$ cat src/rtl/apb_mul_regs.sv
`default_nettype none
// ---------------------------------------------------------------------------
// apb_mul_regs : APB3 register front-end launching and collecting serial_multiplier results. Rev 1.0
// ---------------------------------------------------------------------------
module apb_mul_regs #(
  parameter int OP_X_WIDTH = 16,
  parameter int OP_Y_WIDTH = 16,
  parameter int ADDR_WIDTH = 8
) (
  input  logic                             clk,
  input  logic                             rst_n,
  input  logic                             psel,
  input  logic                             penable,
  input  logic                             pwrite,
  input  logic [ADDR_WIDTH-1:0]            paddr,
  input  logic [31:0]                      pwdata,
  output logic [31:0]                      prdata,
  output logic                             pready,
  output logic                             pslverr,
  output logic                             mul_start,
  output logic [OP_X_WIDTH-1:0]            mul_x,
  output logic [OP_Y_WIDTH-1:0]            mul_y,
  input  logic                             mul_valid,
  input  logic [OP_X_WIDTH+OP_Y_WIDTH-1:0] mul_res,
  output logic                             irq
);

  localparam int RES_WIDTH = OP_X_WIDTH + OP_Y_WIDTH;

  localparam logic [1:0] ST_IDLE   = 2'd0;
  localparam logic [1:0] ST_LAUNCH = 2'd1;
  localparam logic [1:0] ST_WAIT   = 2'd2;

  localparam logic [2:0] IDX_OPX    = 3'd0;
  localparam logic [2:0] IDX_OPY    = 3'd1;
  localparam logic [2:0] IDX_CTRL   = 3'd2;
  localparam logic [2:0] IDX_STATUS = 3'd3;
  localparam logic [2:0] IDX_RES_LO = 3'd4;
  localparam logic [2:0] IDX_RES_HI = 3'd5;

  logic [1:0]            state;
  logic [OP_X_WIDTH-1:0] opx;
  logic [OP_Y_WIDTH-1:0] opy;
  logic                  ie;
  logic                  done;
  logic [RES_WIDTH-1:0]  result;

  logic [2:0]  idx;
  logic        access;
  logic        busy;
  logic        unmapped;
  logic        err;
  logic        wr_ok;
  logic        start_req;
  logic        clr_req;
  logic        capture;
  logic [63:0] res_ext;
  logic [31:0] opx_ext;
  logic [31:0] opy_ext;
  logic [31:0] rd_mux;

  assign idx      = paddr[4:2];
  assign access   = psel & penable;
  assign busy     = (state != ST_IDLE);
  assign unmapped = (idx > IDX_RES_HI);

  // Operand and control registers are locked while the multiplier is running.
  assign err       = access & (unmapped | (pwrite & busy & (idx <= IDX_CTRL)));
  assign wr_ok     = access & pwrite & ~err;
  assign start_req = wr_ok & (idx == IDX_CTRL) & pwdata[0];
  assign clr_req   = wr_ok & (idx == IDX_STATUS) & pwdata[1];
  assign capture   = (state == ST_WAIT) & mul_valid;

  assign pready    = 1'b1;
  assign pslverr   = err;
  assign mul_start = (state == ST_LAUNCH);
  assign mul_x     = opx;
  assign mul_y     = opy;
  assign irq       = done & ie;

  always_ff @(posedge clk) begin
    if (!rst_n) begin
      opx <= '0;
      opy <= '0;
      ie  <= 1'b0;
    end else begin
      if (wr_ok && idx == IDX_OPX) opx <= pwdata[OP_X_WIDTH-1:0];
      if (wr_ok && idx == IDX_OPY) opy <= pwdata[OP_Y_WIDTH-1:0];
      if (wr_ok && idx == IDX_CTRL) ie <= pwdata[1];
    end
  end

  always_ff @(posedge clk) begin
    if (!rst_n) begin
      state <= ST_IDLE;
    end else begin
      case (state)
        ST_IDLE:   if (start_req) state <= ST_LAUNCH;
        ST_LAUNCH: state <= ST_WAIT;
        ST_WAIT:   if (mul_valid) state <= ST_IDLE;
        default:   state <= ST_IDLE;
      endcase
    end
  end

  // A completing multiplication wins over a same-edge DONE clear.
  always_ff @(posedge clk) begin
    if (!rst_n) begin
      done   <= 1'b0;
      result <= '0;
    end else begin
      if (capture) result <= mul_res;
      if (capture) begin
        done <= 1'b1;
      end else if (start_req || clr_req) begin
        done <= 1'b0;
      end
    end
  end

  always_comb begin
    res_ext = '0;
    res_ext[RES_WIDTH-1:0] = result;
    opx_ext = '0;
    opx_ext[OP_X_WIDTH-1:0] = opx;
    opy_ext = '0;
    opy_ext[OP_Y_WIDTH-1:0] = opy;
  end

  always_comb begin
    rd_mux = '0;
    case (idx)
      IDX_OPX:    rd_mux = opx_ext;
      IDX_OPY:    rd_mux = opy_ext;
      IDX_CTRL:   rd_mux = {30'd0, ie, 1'b0};
      IDX_STATUS: rd_mux = {30'd0, done, busy};
      IDX_RES_LO: rd_mux = res_ext[31:0];
      IDX_RES_HI: rd_mux = res_ext[63:32];
      default:    rd_mux = '0;
    endcase
  end

  assign prdata = (access & ~pwrite) ? rd_mux : 32'd0;

endmodule
`default_nettype wire
$ cat config.mk
export PLATFORM = ihp-sg13g2
export DESIGN_NAME = apb_mul_regs
export DESIGN_NICKNAME = d
export VERILOG_FILES = /design/src/rtl/apb_mul_regs.sv
export SDC_FILE = /design/constraint.sdc
export NUM_CORES = 1
export LEC_CHECK = 0
export BUFFER_PORTS_ARGS = -buffer_cell sg13g2_buf_2
export CAP_MARGIN = 20
export CORE_ASPECT_RATIO = 1.4
export CORE_MARGIN = 35
export CORE_UTILIZATION = 55
export CTS_CLUSTER_DIAMETER = 120
export CTS_CLUSTER_SIZE = 7
export DETAILED_ROUTE_END_ITERATION = 10
export PLACE_DENSITY_LB_ADDON = 0.05
export SYNTH_ARGS = -nofsm -noshare
export SYNTH_HDL_FRONTEND = slang
export SYNTH_SLANG_ARGS = --single-unit
$ cat constraint.sdc
create_clock -name clk -period 2.1 [get_ports clk]
set_input_delay 0.105 -clock clk [delete_from_list [all_inputs] [get_ports clk]]
set_output_delay 0.105 -clock clk [all_outputs]
set_load 0.05 [all_outputs]
---- Word-level counts from Yosys, hierarchy flattened ----
Cells that the tools add are included.
word-level totals
  register bits after elaboration ......... 68
  output and inout port bits .............. 68
operators by class
  bitwise gates (word level) .............. 16
  magnitude comparators ................... 2
  muxes and demuxes ....................... 7
  equal/unequal tests ..................... 8
  reductions and logical operators ........ 9
operators by type and width
  operator                                                               count
  32-bit one-hot mux with 5 select lines                                 1
  32-bit 2-to-1 mux                                                      1
  1-bit AND                                                              13
  3-bit by 2-bit equality test with 1-bit output, second input constant  2
  2-bit one-hot mux with 3 select lines                                  1
  2-bit 2-to-1 mux                                                       2
  2-bit inequality test, second input constant                           2
  2-bit nonzero test                                                     2
  3-bit by 1-bit equality test with 1-bit output, second input constant  1
  3-bit equality test, second input constant                             1
  3-bit greater-than comparator, second input constant                   1
  3-bit by 2-bit <= comparator with 1-bit output, second input constant  1
  1-bit logical AND                                                      3
  3-bit zero test                                                        1
  2-bit by 1-bit equality test with 1-bit output, second input constant  1
  2-bit equality test, second input constant                             1
  2-bit zero test                                                        1
  1-bit 2-to-1 mux                                                       2
  1-bit NOT                                                              2
  2-bit AND reduction                                                    1
  1-bit logical OR                                                       1
  1-bit bitwise OR                                                       1

---- Longest topological paths before layout ----
Gate-level depths: netlist of run 1.
  depth after elaboration ................. 12
  depth in mapped cells ................... 6

---- Least setup slack after synthesis of run 1 ----
OpenSTA, ideal clock, no wires.
  kind .................................... register to register
  start ................................... register state[1]
  end ..................................... register opx[10] (netlist: mul_x[10])
  period minus slack after synthesis ...... 1098 ps
  arrival ................................. 968 ps
  cell stages (with the launch flop) ...... 7
  setup time .............................. 130 ps
  slack ................................... 1002 ps
  data required time ...................... 1970 ps
  path through ............................ dfrbpq_1 or2_2 buf_8 nor4_2 buf_8 nand2b_1 a21oi_2
on the way
  longest elaborated chain between the ends .. 8
ends and longest elaborated chain
  what                    line  text
  from (decl)             41    logic [1:0] state;
  from (signal assigned)  95    state <= ST_IDLE;
  from (signal assigned)  98    ST_IDLE: if (start_req) state <= ST_LAUNCH;
  from (signal assigned)  99    ST_LAUNCH: state <= ST_WAIT;
  2-bit nonzero test      64    assign busy = (state != ST_IDLE);
  1-bit AND (2 in a row)  68    assign err = access & (unmapped | (pwrite & busy & (idx <= IDX_CTRL)));
  1-bit bitwise OR        68
  1-bit AND               68
  1-bit NOT               69    assign wr_ok = access & pwrite & ~err;
  1-bit AND               69
  1-bit logical AND       87    if (wr_ok && idx == IDX_OPX) opx <= pwdata[OP_X_WIDTH-1:0];
  to (signal assigned)    87
  to (decl)               42    logic [OP_X_WIDTH-1:0] opx;
No other way between the ends.
A chain may end at the register's enable or synchronous reset.

---- Final worst setup path of run 1 ----
  start ................................... register state[0]
  end ..................................... register opy[11] (netlist: mul_y[11])
on the way
  longest elaborated chain between the ends .. 8
ends and longest elaborated chain
  what                    line  text
  2-bit nonzero test      64
  1-bit AND (2 in a row)  68
  1-bit bitwise OR        68
  1-bit AND               68
  1-bit NOT               69
  1-bit AND               69
  1-bit logical AND       88    if (wr_ok && idx == IDX_OPY) opy <= pwdata[OP_Y_WIDTH-1:0];
  to (signal assigned)    88
  to (decl)               43    logic [OP_Y_WIDTH-1:0] opy;
No other way between the ends.

==> summary.txt, run 1 <==
Outcome
  • Outcome: complete, but fails checks
  • Failing checks: max-fanout violations

Clock network
  • Inserted Clock Buffers: 17
  • Clock buffer depth: 2
  • Clk slew on worst S/H paths: 0.03 ns
  • CTS tree: done
  • Clock Latency Late Sink: 0.33 ns
  • CTS resizes: 0
  • CTS H-tree depth: 4
  • Clk root buf: buf_4
  • Clk sinks: 68

Synth
  • Syn Inst Count: 402
  • Area contributors post-synth: dfrbpq_1, a21oi_1, nand2_1, nand3_1, nand2b_1
  • Register area share after synthesis: 0.511
  • Synth Warn #: 1
  • Netlist cell types: 27
  • Yosys top cell by area: dfrbpq_1
  • Top FF cell, synth: dfrbpq_1
  • Flops & latches, synth: 68
  • Top cell type's share of synthesized area: 0.511
  • Cell area after synthesis: ~0.0065 mm²
  • Mean Syn Cell Area: around 16 µm²

Cells and area
  • Layout cell share with drive strength beyond 1: 0.246
  • Most frequent cells in the layout: buf_2, tiehi, dfrbpq_1
  • # diodes: 0
  • Fill count: 432
  • Commonest non-fill, non-tap cell in the layout: buf_2
  • Area added between synthesis and finish: 45.0%
  • Area occupied by multi-input gates: 0.00284 mm²
  • Final Core Density: 0.827
  • Nets: ~760
  • Storage cell area: roughly 0.0033 mm²
  • Cell Count, Final, Fillers Out: 687

Die
  • FP Rows: 33
  • Die ar.: 0.0322 mm²
  • Core area: 0.0114 mm²
  • Die Wd: 162 µm
  • Io pins: 146
  • Starting density of the core: 0.571
  • Well Taps: 0
  • Chip Height: 199 µm

Setup path
  • Crit path required time: 2.31 ns
  • Reg2reg setup slack: 0.68 ns
  • RR Endpoint: mul_y[11]
  • Element type at the critical path end: register
  • Critical path data arrival time: ~1.6 ns
  • R2R depth: 7
  • Critical path class: reg -> reg
  • Worst Path Max Fanout: 8
  • CP Launch Type: register
  • FF-to-FF Start: state[0]

STA
  • Peak Freq: 703 MHz
  • Total Neg Setup Slack: 0 ns
  • RSZ-0062 raised after global routing: false
  • Hold Fails Final Rpt: 0
  • Max-fanout violation count: 1
  • Fin crit period: 1.42 ns
  • Final setup viols: 0
  • Clk_skew: 0.00286 ns
  • Final period util: 0.677
  • Final Max Tran Viols: 0
  • Worst slew pin tran: roughly 0.33 ns
  • Rel. slew slack: 0.868
  • Worst hold slack: about 0.15 ns

Placement
  • Port-buffer cells: 123
  • Hpwl dp: 14.3 mm
  • Placed insts: 607
  • Placer Congestion: 0.544

Power and ir drop
  • Psw: 476 µW
  • Flop pwr share: 0.602
  • Leakage Power: 0.195 µW
  • Switch share: 0.163
  • PwrDens: 309 mW/mm²
  • Clk pwr share: 0.330
  • Combinational power share: 0.069
  • Internal power component: between 2000 and 2500 µW
  • Worst IR Drop VDD: 0.00504 V

Drt
  • DRC violations left: 0
  • Metal2 Wirelength: around 11 mm
  • Pre-Repair DR Iteration Count: 4
  • Drt total wl: 19.3 mm
  • Wirelength per Cell: 28.0 µm
  • Routed wl Metal3: 7.64 mm
  • Top sig layer: Metal4
  • Via density: 5.55
  • Vias: 3816
  • DR WL Metal4: 767 µm
  • Antenna Violating Nets Remaining: 0
  • Drt first-iter violations: 279

Worst hold path
  • Worst hold endpoint: mul_y[0]
  • HP Class: in -> reg
  • Hold_sp: paddr[2]
  • Worst Hold Depth: 5

Global route
  • Overall Global Routing Usage: 0.0784
  • Pin count of the biggest net entering global routing: 17
  • Global route total overflow: 0
  • Vias in the first global route: ~3700
  • Initial antenna violation count: 0
  • First-pass GRT wire length: 27.7 mm

Job
  • Max-cap viol count: 0
==> flip-flops by register name, summed over array words and instances (netlist names) <==
| signal | cells |
|---|---|
| mul_y | 16 |
| state | 2 |
| ie | 1 |
| result | 32 |
| mul_x | 16 |
| done | 1 |
==> kinds of logic (layout without fill, tap and decap cells) <==
group	Yosys count	in the layout	synth area share
AO/OA/AOI/OAI	87	87	0.136
buffers and inverters	39	256	0.0531
flip-flops	68	68	0.511
multiplexers	16	16	0.0445
other	1	69	0.00111
AND/OR/NAND/NOR	191	191	0.254
==> how the worst max path moves through the flow <==
| stage | slack, ns | cells after the start | from | end |
|---|---|---|---|---|
| after floorplan | 1.00 | 6 | state[1] | mul_x[10] |
| after global placement | 0.72 | 8 | paddr[3] | mul_y[12] |
| after detailed placement | 0.69 | 8 | paddr[3] | mul_y[11] |
| after CTS | 0.67 | 7 | state[1] | mul_y[11] |
| after global routing | 0.56 | 7 | state[1] | mul_y[11] |
| final | 0.68 | 7 | state[0] | mul_y[11] |
==> routing by layer <==
layer / up-vias / track usage
Metal2: 1781 / 0.216
Metal3: 128 / 0.108
Metal5: - / 0
Metal1: 1907 / -
Metal4: 0 / 0.00248
==> through the flow <==
stage,setup slack [ns],total power [µW],instance area [µm²]
4_1_cts,0.674,2940,9450
2_1_floorplan,1.00,1850,7020
6_report,0.678,2930,9460
5_1_grt,0.555,3000,9460
3_5_place_dp,0.689,1910,8170
3_3_place_gp,0.725,1910,8170
==> cell usage after synthesis (all sizes together) (2+ instances only) <==
cell type / n
a21oi: 66
inv: 5
nor4: 2
nand3: 35
a22oi: 18
buf: 34
nor2: 17
or2: 3
nand2b: 34
o21ai: 2
nand2: 68
dfrbpq: 68
nor3: 5
nor2b: 6
and2: 18
mux2: 16
==> layout make-up <==
class / instances / area share
Clock buffer: 17 / 0.0414
Sequential cell: 68 / 0.352
Inverter: 5 / 0.00288
Multi-Input combinational cell: 294 / 0.300
Timing Repair Buffer: 222 / 0.244
Tie cell: 69 / 0.0529
Clock inverter: 12 / 0.00690
==> timing repair <==
action                                  in CTS  in global routing
hold buffers                                50                  1
endpoints found under the setup margin       0                  0
endpoints found under the hold margin       66                  2
setup buffers                                0                  0
==> critical path: stages, from the launching register on <==
cell and delay, ns:
dfrbpq_1 0.19, or2_2 0.19, nor4_2 0.19, buf_1 0.24, buf_1 0.13, buf_1 0.18, nand2b_1 0.12, a21oi_1 0.06
==> power groups by stage <==
stage               clock, µW  combinational, µW  sequential, µW
finish                    964                201            1760
global route             1030                214            1760
CTS                       983                193            1760
detailed placement          0                136            1780
global placement            0                134            1780
floorplan                   0               65.8            1780
(Power assumes the default switching activity.)
==> run 2: changes to the inputs <==
Settings changed: CORE_UTILIZATION 55 to 46.
Clock period 2.1 ns to 1.3 ns, I/O delays scaled along.
==> summary.txt, run 2 (synthesized netlist as in run 1, its figures left out) <==
Clock network
  • Inserted Clock Buffers: 17 (unchanged)
  • Post-CTS Setup Bufs: 0 (unchanged)
  • Clock Latency Late Sink: 0.34 ns (about the same)
  • Clk slew on worst S/H paths: 0.03 ns (about the same)
  • CTS H-tree depth: 4 (unchanged)
  • Clk sinks: 68 (unchanged)
  • CTS tree: done
  • Clock buffer depth: 2 (unchanged)
  • Clk root buf: buf_4

Power and ir drop
  • Worst IR Drop VDD: 0.00760 V (+51%)
  • PwrDens: 495 mW/mm² (+60%)
  • Final Power: 4720 µW (+61%)
  • Leakage Power: 0.318 µW (+63%)

Placement
  • Placer Congestion: 0.557 (+2.4%)
  • Port-buffer cells: 123 (unchanged)
  • Place WS: 0.130 ns (-0.559 ns)
  • Hpwl dp: 14.4 mm (+1.2%)

Setup path
  • Critical path class: reg -> reg
  • Critical path, cell by cell: or2_2, nor4_2, buf_1, buf_1, nand2b_1, a21oi_1
  • Critical path data arrival time: 1.39 ns (-0.24 ns)
  • Worst Path Max Fanout: 8 (unchanged)
  • Worst path max stage delay: 0.19 ns (-0.05 ns)
  • Element type at the critical path end: register
  • CP max-delay cell: dfrbpq_1
  • Most common cell on crit path: buf_1
  • CP Launch Type: register
  • Crit path required time: 1.52 ns (-0.79 ns)

Outcome
  • Failing checks: max-fanout violations
  • Outcome: complete, but fails checks

STA
  • Max-fanout violation count: 1 (unchanged)
  • Setup WS post-layout: 0.128 ns (-0.550 ns)
  • Final period util: 0.902 (+0.224)
  • RSZ-0062 raised after global routing: false
  • Worst hold slack: 0.105 ns (-0.0448 ns)
  • Total Neg Setup Slack: 0 ns (unchanged)
  • Fin crit period: 1.17 ns (-0.250 ns)
  • Clk_skew: 0.00199 ns (-0.000872 ns)
  • Rel. slew slack: 0.903 (+0.0355)
  • Final Max Tran Viols: 0 (unchanged)
  • Final setup viols: 0 (unchanged)
  • Hold Fails Final Rpt: 0 (unchanged)
  • Worst slew pin tran: 0.243 ns (-0.0889 ns)
  • Peak Freq: 853 MHz (+21%)

Cells and area
  • Max FFs per register: 32 (unchanged)
  • # diodes: 0 (unchanged)
  • Nets: 762 (+0.93%)
  • Final Core Density: 0.698 (-0.129)
  • Layout cell share with drive strength beyond 1: 0.255 (+0.00905)
  • Area added between synthesis and finish: 46.1%
  • Reg with most FFs: result
  • Fill count: 667 (+54%)
  • Most frequent cells in the layout: buf_2, tiehi, dfrbpq_1
  • Commonest non-fill, non-tap cell in the layout: buf_2

Die
  • Chip Height: 211 µm (+6.1%)
  • Die Wd: 171 µm (+5.3%)
  • Die ar.: 0.0360 mm² (+12%)
  • FP Rows: 36 (+9.1%)
  • Core area: 0.0137 mm² (+19%)
  • Starting density of the core: 0.478 (-0.0926)
  • Io pins: 146 (unchanged)
  • Well Taps: 0 (unchanged)

Global route
  • Initial antenna violation count: 0 (unchanged)
  • Vias in the first global route: 3603 (-3.6%)
  • First-pass GRT wire length: 26.0 mm (-6.2%)
  • Pin count of the biggest net entering global routing: 17 (unchanged)
  • Overall Global Routing Usage: 0.0663 (-0.0120)
  • Global route total overflow: 0 (unchanged)

Drt
  • Drt first-iter violations: 165 (-41%)
  • Antenna Violating Nets Remaining: 0 (unchanged)
  • Vias: 3609 (-5.4%)
  • Pre-Repair DR Iteration Count: 4 (unchanged)
  • Drt total wl: 17.8 mm (-7.5%)
  • Wirelength per Cell: 25.7 µm (-8.4%)
  • Via density: 5.20 (-6.4%)
  • DRC violations left: 0 (unchanged)

Worst hold path
  • HP Class: in -> reg

Job
  • Max-cap viol count: 0 (unchanged)
==> run 2: cell count changes in the layout (fill, tap and decap cells not counted) <==
cell,previous run,this run
nor2b_2,2,3
buf_2,124,130
buf_4,2,3
nor2b_1,4,3
==> run 2: critical path: cells and delay by family (launching register included) <==
| kind | cells | cell delay, ns |
|---|---|---|
| buffers and inverters | 2 | 0.32 |
| DFF | 1 | 0.19 |
| AOI/OAI and AO/OA | 1 | 0.06 |
| and+or+nand+nor | 3 | 0.48 |
==> run 2: repair_timing <==
item / in CTS / in global routing
gates resized for setup: 0 / 1
endpoints found under the setup margin: 0 / 1
endpoints found under the hold margin: 66 / 0
hold buffers: 51 / 0
==> run 2: layout make-up <==
cell class | count | area, µm² | area share
clock buffer | 17 | 392 | 0.0411
clock inverter | 12 | 65.3 | 0.00685
inverter | 5 | 27.2 | 0.00285
multi-input combinational | 294 | 2840 | 0.298
sequential | 68 | 3330 | 0.349
tie | 69 | 501 | 0.0525
timing repair buffer | 229 | 2380 | 0.249
==> run 2: metrics by stage <==
stage | area [µm²] | instances
5_1_grt | 9530 | 694
3_5_place_dp | 8240 | 614
2_1_floorplan | 7020 | 470
4_1_cts | 9530 | 694
6_report | 9530 | 694
3_3_place_gp | 8240 | 614
==> run 2: power breakdown <==
part | total, µW | internal (µW) | switching, µW
clock | 1560 | 956 | 601
sequential | 2840 | 2840 | 3.81
combinational | 319 | 166 | 153
total | 4720 | 3960 | 758
==> run 2: metal layers <==
metal / up-vias / global-route usage / routed length, µm / share of wire
Metal5: - / 0 / 7 / 0.00039
Metal4: 2 / 0 / 426 / 0.024
Metal3: 75 / 0.0977 / 7470 / 0.42
Metal2: 1610 / 0.175 / 9910 / 0.56
Metal1: 1922 / - / - / -
==> run 2: worst paths after layout <==
check	startpoint	to	slack [ns]	cells after the start
hold / removal	paddr[3]	state[0]	0.10	4
setup reg to reg	state[0]	mul_x[14]	0.13	6
setup / recovery	state[0]	mul_x[14]	0.13	6
hold reg to reg	result[27]	result[27]	0.30	2
==> run 3: changes to the inputs <==
Settings changed: CORE_MARGIN 35 to 20, CORE_UTILIZATION 46 to 51.
Clock period 1.3 ns to 1.1 ns, I/O delays scaled along.
==> summary.txt, run 3 (synthesized netlist as in run 1, its figures left out) <==
Outcome
  • Outcome: complete, but fails checks
  • Failing checks: max-fanout violations

Cells and area
  • Fill count: 493 (-26%)
  • Cell Count, Final, Fillers Out: 697 (+0.43%)
  • Commonest non-fill, non-tap cell in the layout: buf_2
  • Area added between synthesis and finish: 50.9%
  • Most frequent cells in the layout: buf_2, tiehi, dfrbpq_1
  • Layout cell share with drive strength beyond 1: 0.294 (+0.0391)
  • Nets: 765 (+0.39%)
  • Area occupied by multi-input gates: 0.00285 mm² (+0.26%)
  • # diodes: 0 (unchanged)
  • Storage cell area: 0.00334 mm² (+0.27%)
  • Max FFs per register: 32 (unchanged)
  • Reg with most FFs: result
  • Post-Layout Inst Area: 0.00984 mm² (+3.2%)

Setup path
  • Worst Path Max Fanout: 6 (-2)
  • CP max-delay cell: dfrbpq_2
  • Critical path, cell by cell: or2_2, nand3_1, o21ai_1, nor2b_2, buf_8
  • Worst Path Buf+Inv: 1 (-1)
  • Worst path max stage delay: 0.19 ns (about the same)
  • Element type at the critical path end: output port
  • Critical path data arrival time: 1.02 ns (-0.37 ns)
  • Cell family with most CP delay: simple AND/OR/NAND/NOR gates
  • Critical path class: reg -> out
  • Crit path required time: 1.04 ns (-0.48 ns)
  • CP Launch Type: register

Power and ir drop
  • Combinational power share: 0.072 (+0.004)
  • Leakage Power: 0.230 µW (-28%)
  • Switch share: 0.164 (+0.00307)
  • PwrDens: 571 mW/mm² (+15%)
  • Worst IR Drop VDD: 0.00710 V (-6.6%)
  • Internal power component: 4700 µW (+19%)
  • Psw: 919 µW (+21%)
  • Final Power: 5620 µW (+19%)
  • Flop pwr share: 0.598 (-0.004)
  • Clk pwr share: 0.329 (about the same)

STA
  • RSZ-0062 raised after global routing: true
  • Fin crit period: 1.08 ns
  • Final Max Tran Viols: 0 (unchanged)
  • Worst slew pin tran: 0.238 ns (-0.00554 ns)
  • Max-fanout violation count: 1 (unchanged)
  • Clk_skew: 0.00483 ns (+0.00284 ns)
  • Peak Freq: just over 900 MHz
  • Setup WS post-layout: 0.0205 ns (-0.107 ns)
  • Hold Fails Final Rpt: 0 (unchanged)
  • Rel. slew slack: 0.905 (+0.00221)
  • Final setup viols: 0 (unchanged)
  • Final period util: 0.981
  • Worst hold slack: 0.110 ns (+0.00501 ns)

Placement
  • Port-buffer cells: 123 (unchanged)
  • Hpwl dp: 12.6 mm (-13%)
  • Placed insts: 610 (-0.65%)
  • Area after DPL: 0.00836 mm² (+1.5%)
  • Place WS: 0.0174 ns (-0.112 ns)
  • Placer Congestion: 0.560 (+0.52%)

Worst hold path
  • HP Class: in -> reg

Job
  • Max-cap viol count: 0 (unchanged)

Drt
  • DRC violations left: 0 (unchanged)
  • Antenna Violating Nets Remaining: 0 (unchanged)
  • Drt first-iter violations: 267 (+62%)
  • Pre-Repair DR Iteration Count: 4 (unchanged)
  • Drt total wl: 17.5 mm (-1.9%)
  • Wirelength per Cell: 25.1 µm (-2.3%)
  • Vias: 3758 (+4.1%)
  • Via density: 5.39 (+3.7%)

Global route
  • Pin count of the biggest net entering global routing: 17 (unchanged)
  • Initial antenna violation count: 0 (unchanged)
  • Overall Global Routing Usage: 0.100 (+0.0338)
  • First-pass GRT wire length: 25.8 mm (-0.80%)
  • Global route total overflow: 0 (unchanged)
  • Vias in the first global route: 3650 (+1.3%)

Die
  • Die Wd: 136 µm (-21%)
  • FP Rows: 34 (-5.6%)
  • Starting density of the core: 0.534 (+0.0562)
  • Io pins: 146 (unchanged)
  • Core area: 0.0122 mm² (-11%)
  • Chip Height: 174 µm (-18%)
  • Die ar.: 0.0236 mm² (-35%)
  • Well Taps: 0 (unchanged)

Clock network
  • CTS H-tree depth: 4 (unchanged)
  • Clk sinks: 68 (unchanged)
  • Clock Latency Late Sink: 0.33 ns (about the same)
  • Clk root buf: buf_4
  • Clk slew on worst S/H paths: 0.03 ns (about the same)
  • CTS tree: done
  • Clock buffer depth: 2 (unchanged)
  • Inserted Clock Buffers: 17 (unchanged)
run 3: per-stage QoR:
step                utilization  TNS, ns
floorplan                     -        0
global placement          0.684        0
detailed placement        0.684        0
CTS                       0.794  -0.0104
global route              0.806   -0.170
finish                    0.806        0
run 3: path summary, 6_finish.rpt:
kind | start | end | slack, ns | cells past startpoint
setup / recovery | state[1] | prdata[0] | 0.02 | 5
setup reg to reg | state[1] | mul_y[8] | 0.05 | 6
hold / removal | paddr[3] | ie | 0.11 | 4
hold reg to reg | result[6] | result[6] | 0.30 | 2
run 3: layout make-up:
cell class,count,area share
Clock buffer,17,0.0398
Clock inverter,12,0.00664
Inverter,5,0.00276
Multi-Input combinational cell,294,0.290
Sequential cell,68,0.339
Tie cell,69,0.0509
Timing Repair Buffer,232,0.271
run 3: what timing repair did:
item | 4_1_cts | 5_1_grt
gates resized for setup | 7 | 21
hold buffers | 51 | 0
hold endpoints to repair | 66 | 0
setup buffers | 3 | 4
setup endpoints to repair | 3 | 31
pin swaps | 1 | 5
run 3: layer usage:
metal,up-vias,track usage,routed length (µm)
Metal5,-,0,0
Metal4,0,0.00135,1010
Metal3,164,0.133,6630
Metal2,1666,0.281,9840
Metal1,1928,-,-
run 3: power by group through the flow:
stage          Combinational [µW]  Clock [µW]  Sequential (µW)
2_1_floorplan                 126           0             3410
3_3_place_gp                  274           0             3390
3_5_place_dp                  277           0             3390
4_1_cts                       389        1880             3360
5_1_grt                       435        1990             3360
6_report                      407        1850             3360
run 3: worst reg2reg max path, stage delays in order, from the launching register on:
cell and delay (ns):
dfrbpq_2 0.19, or2_2 0.18, nor4_2 0.19, buf_8 0.15, buf_8 0.09, nand2_1 0.06
a21oi_1 0.07
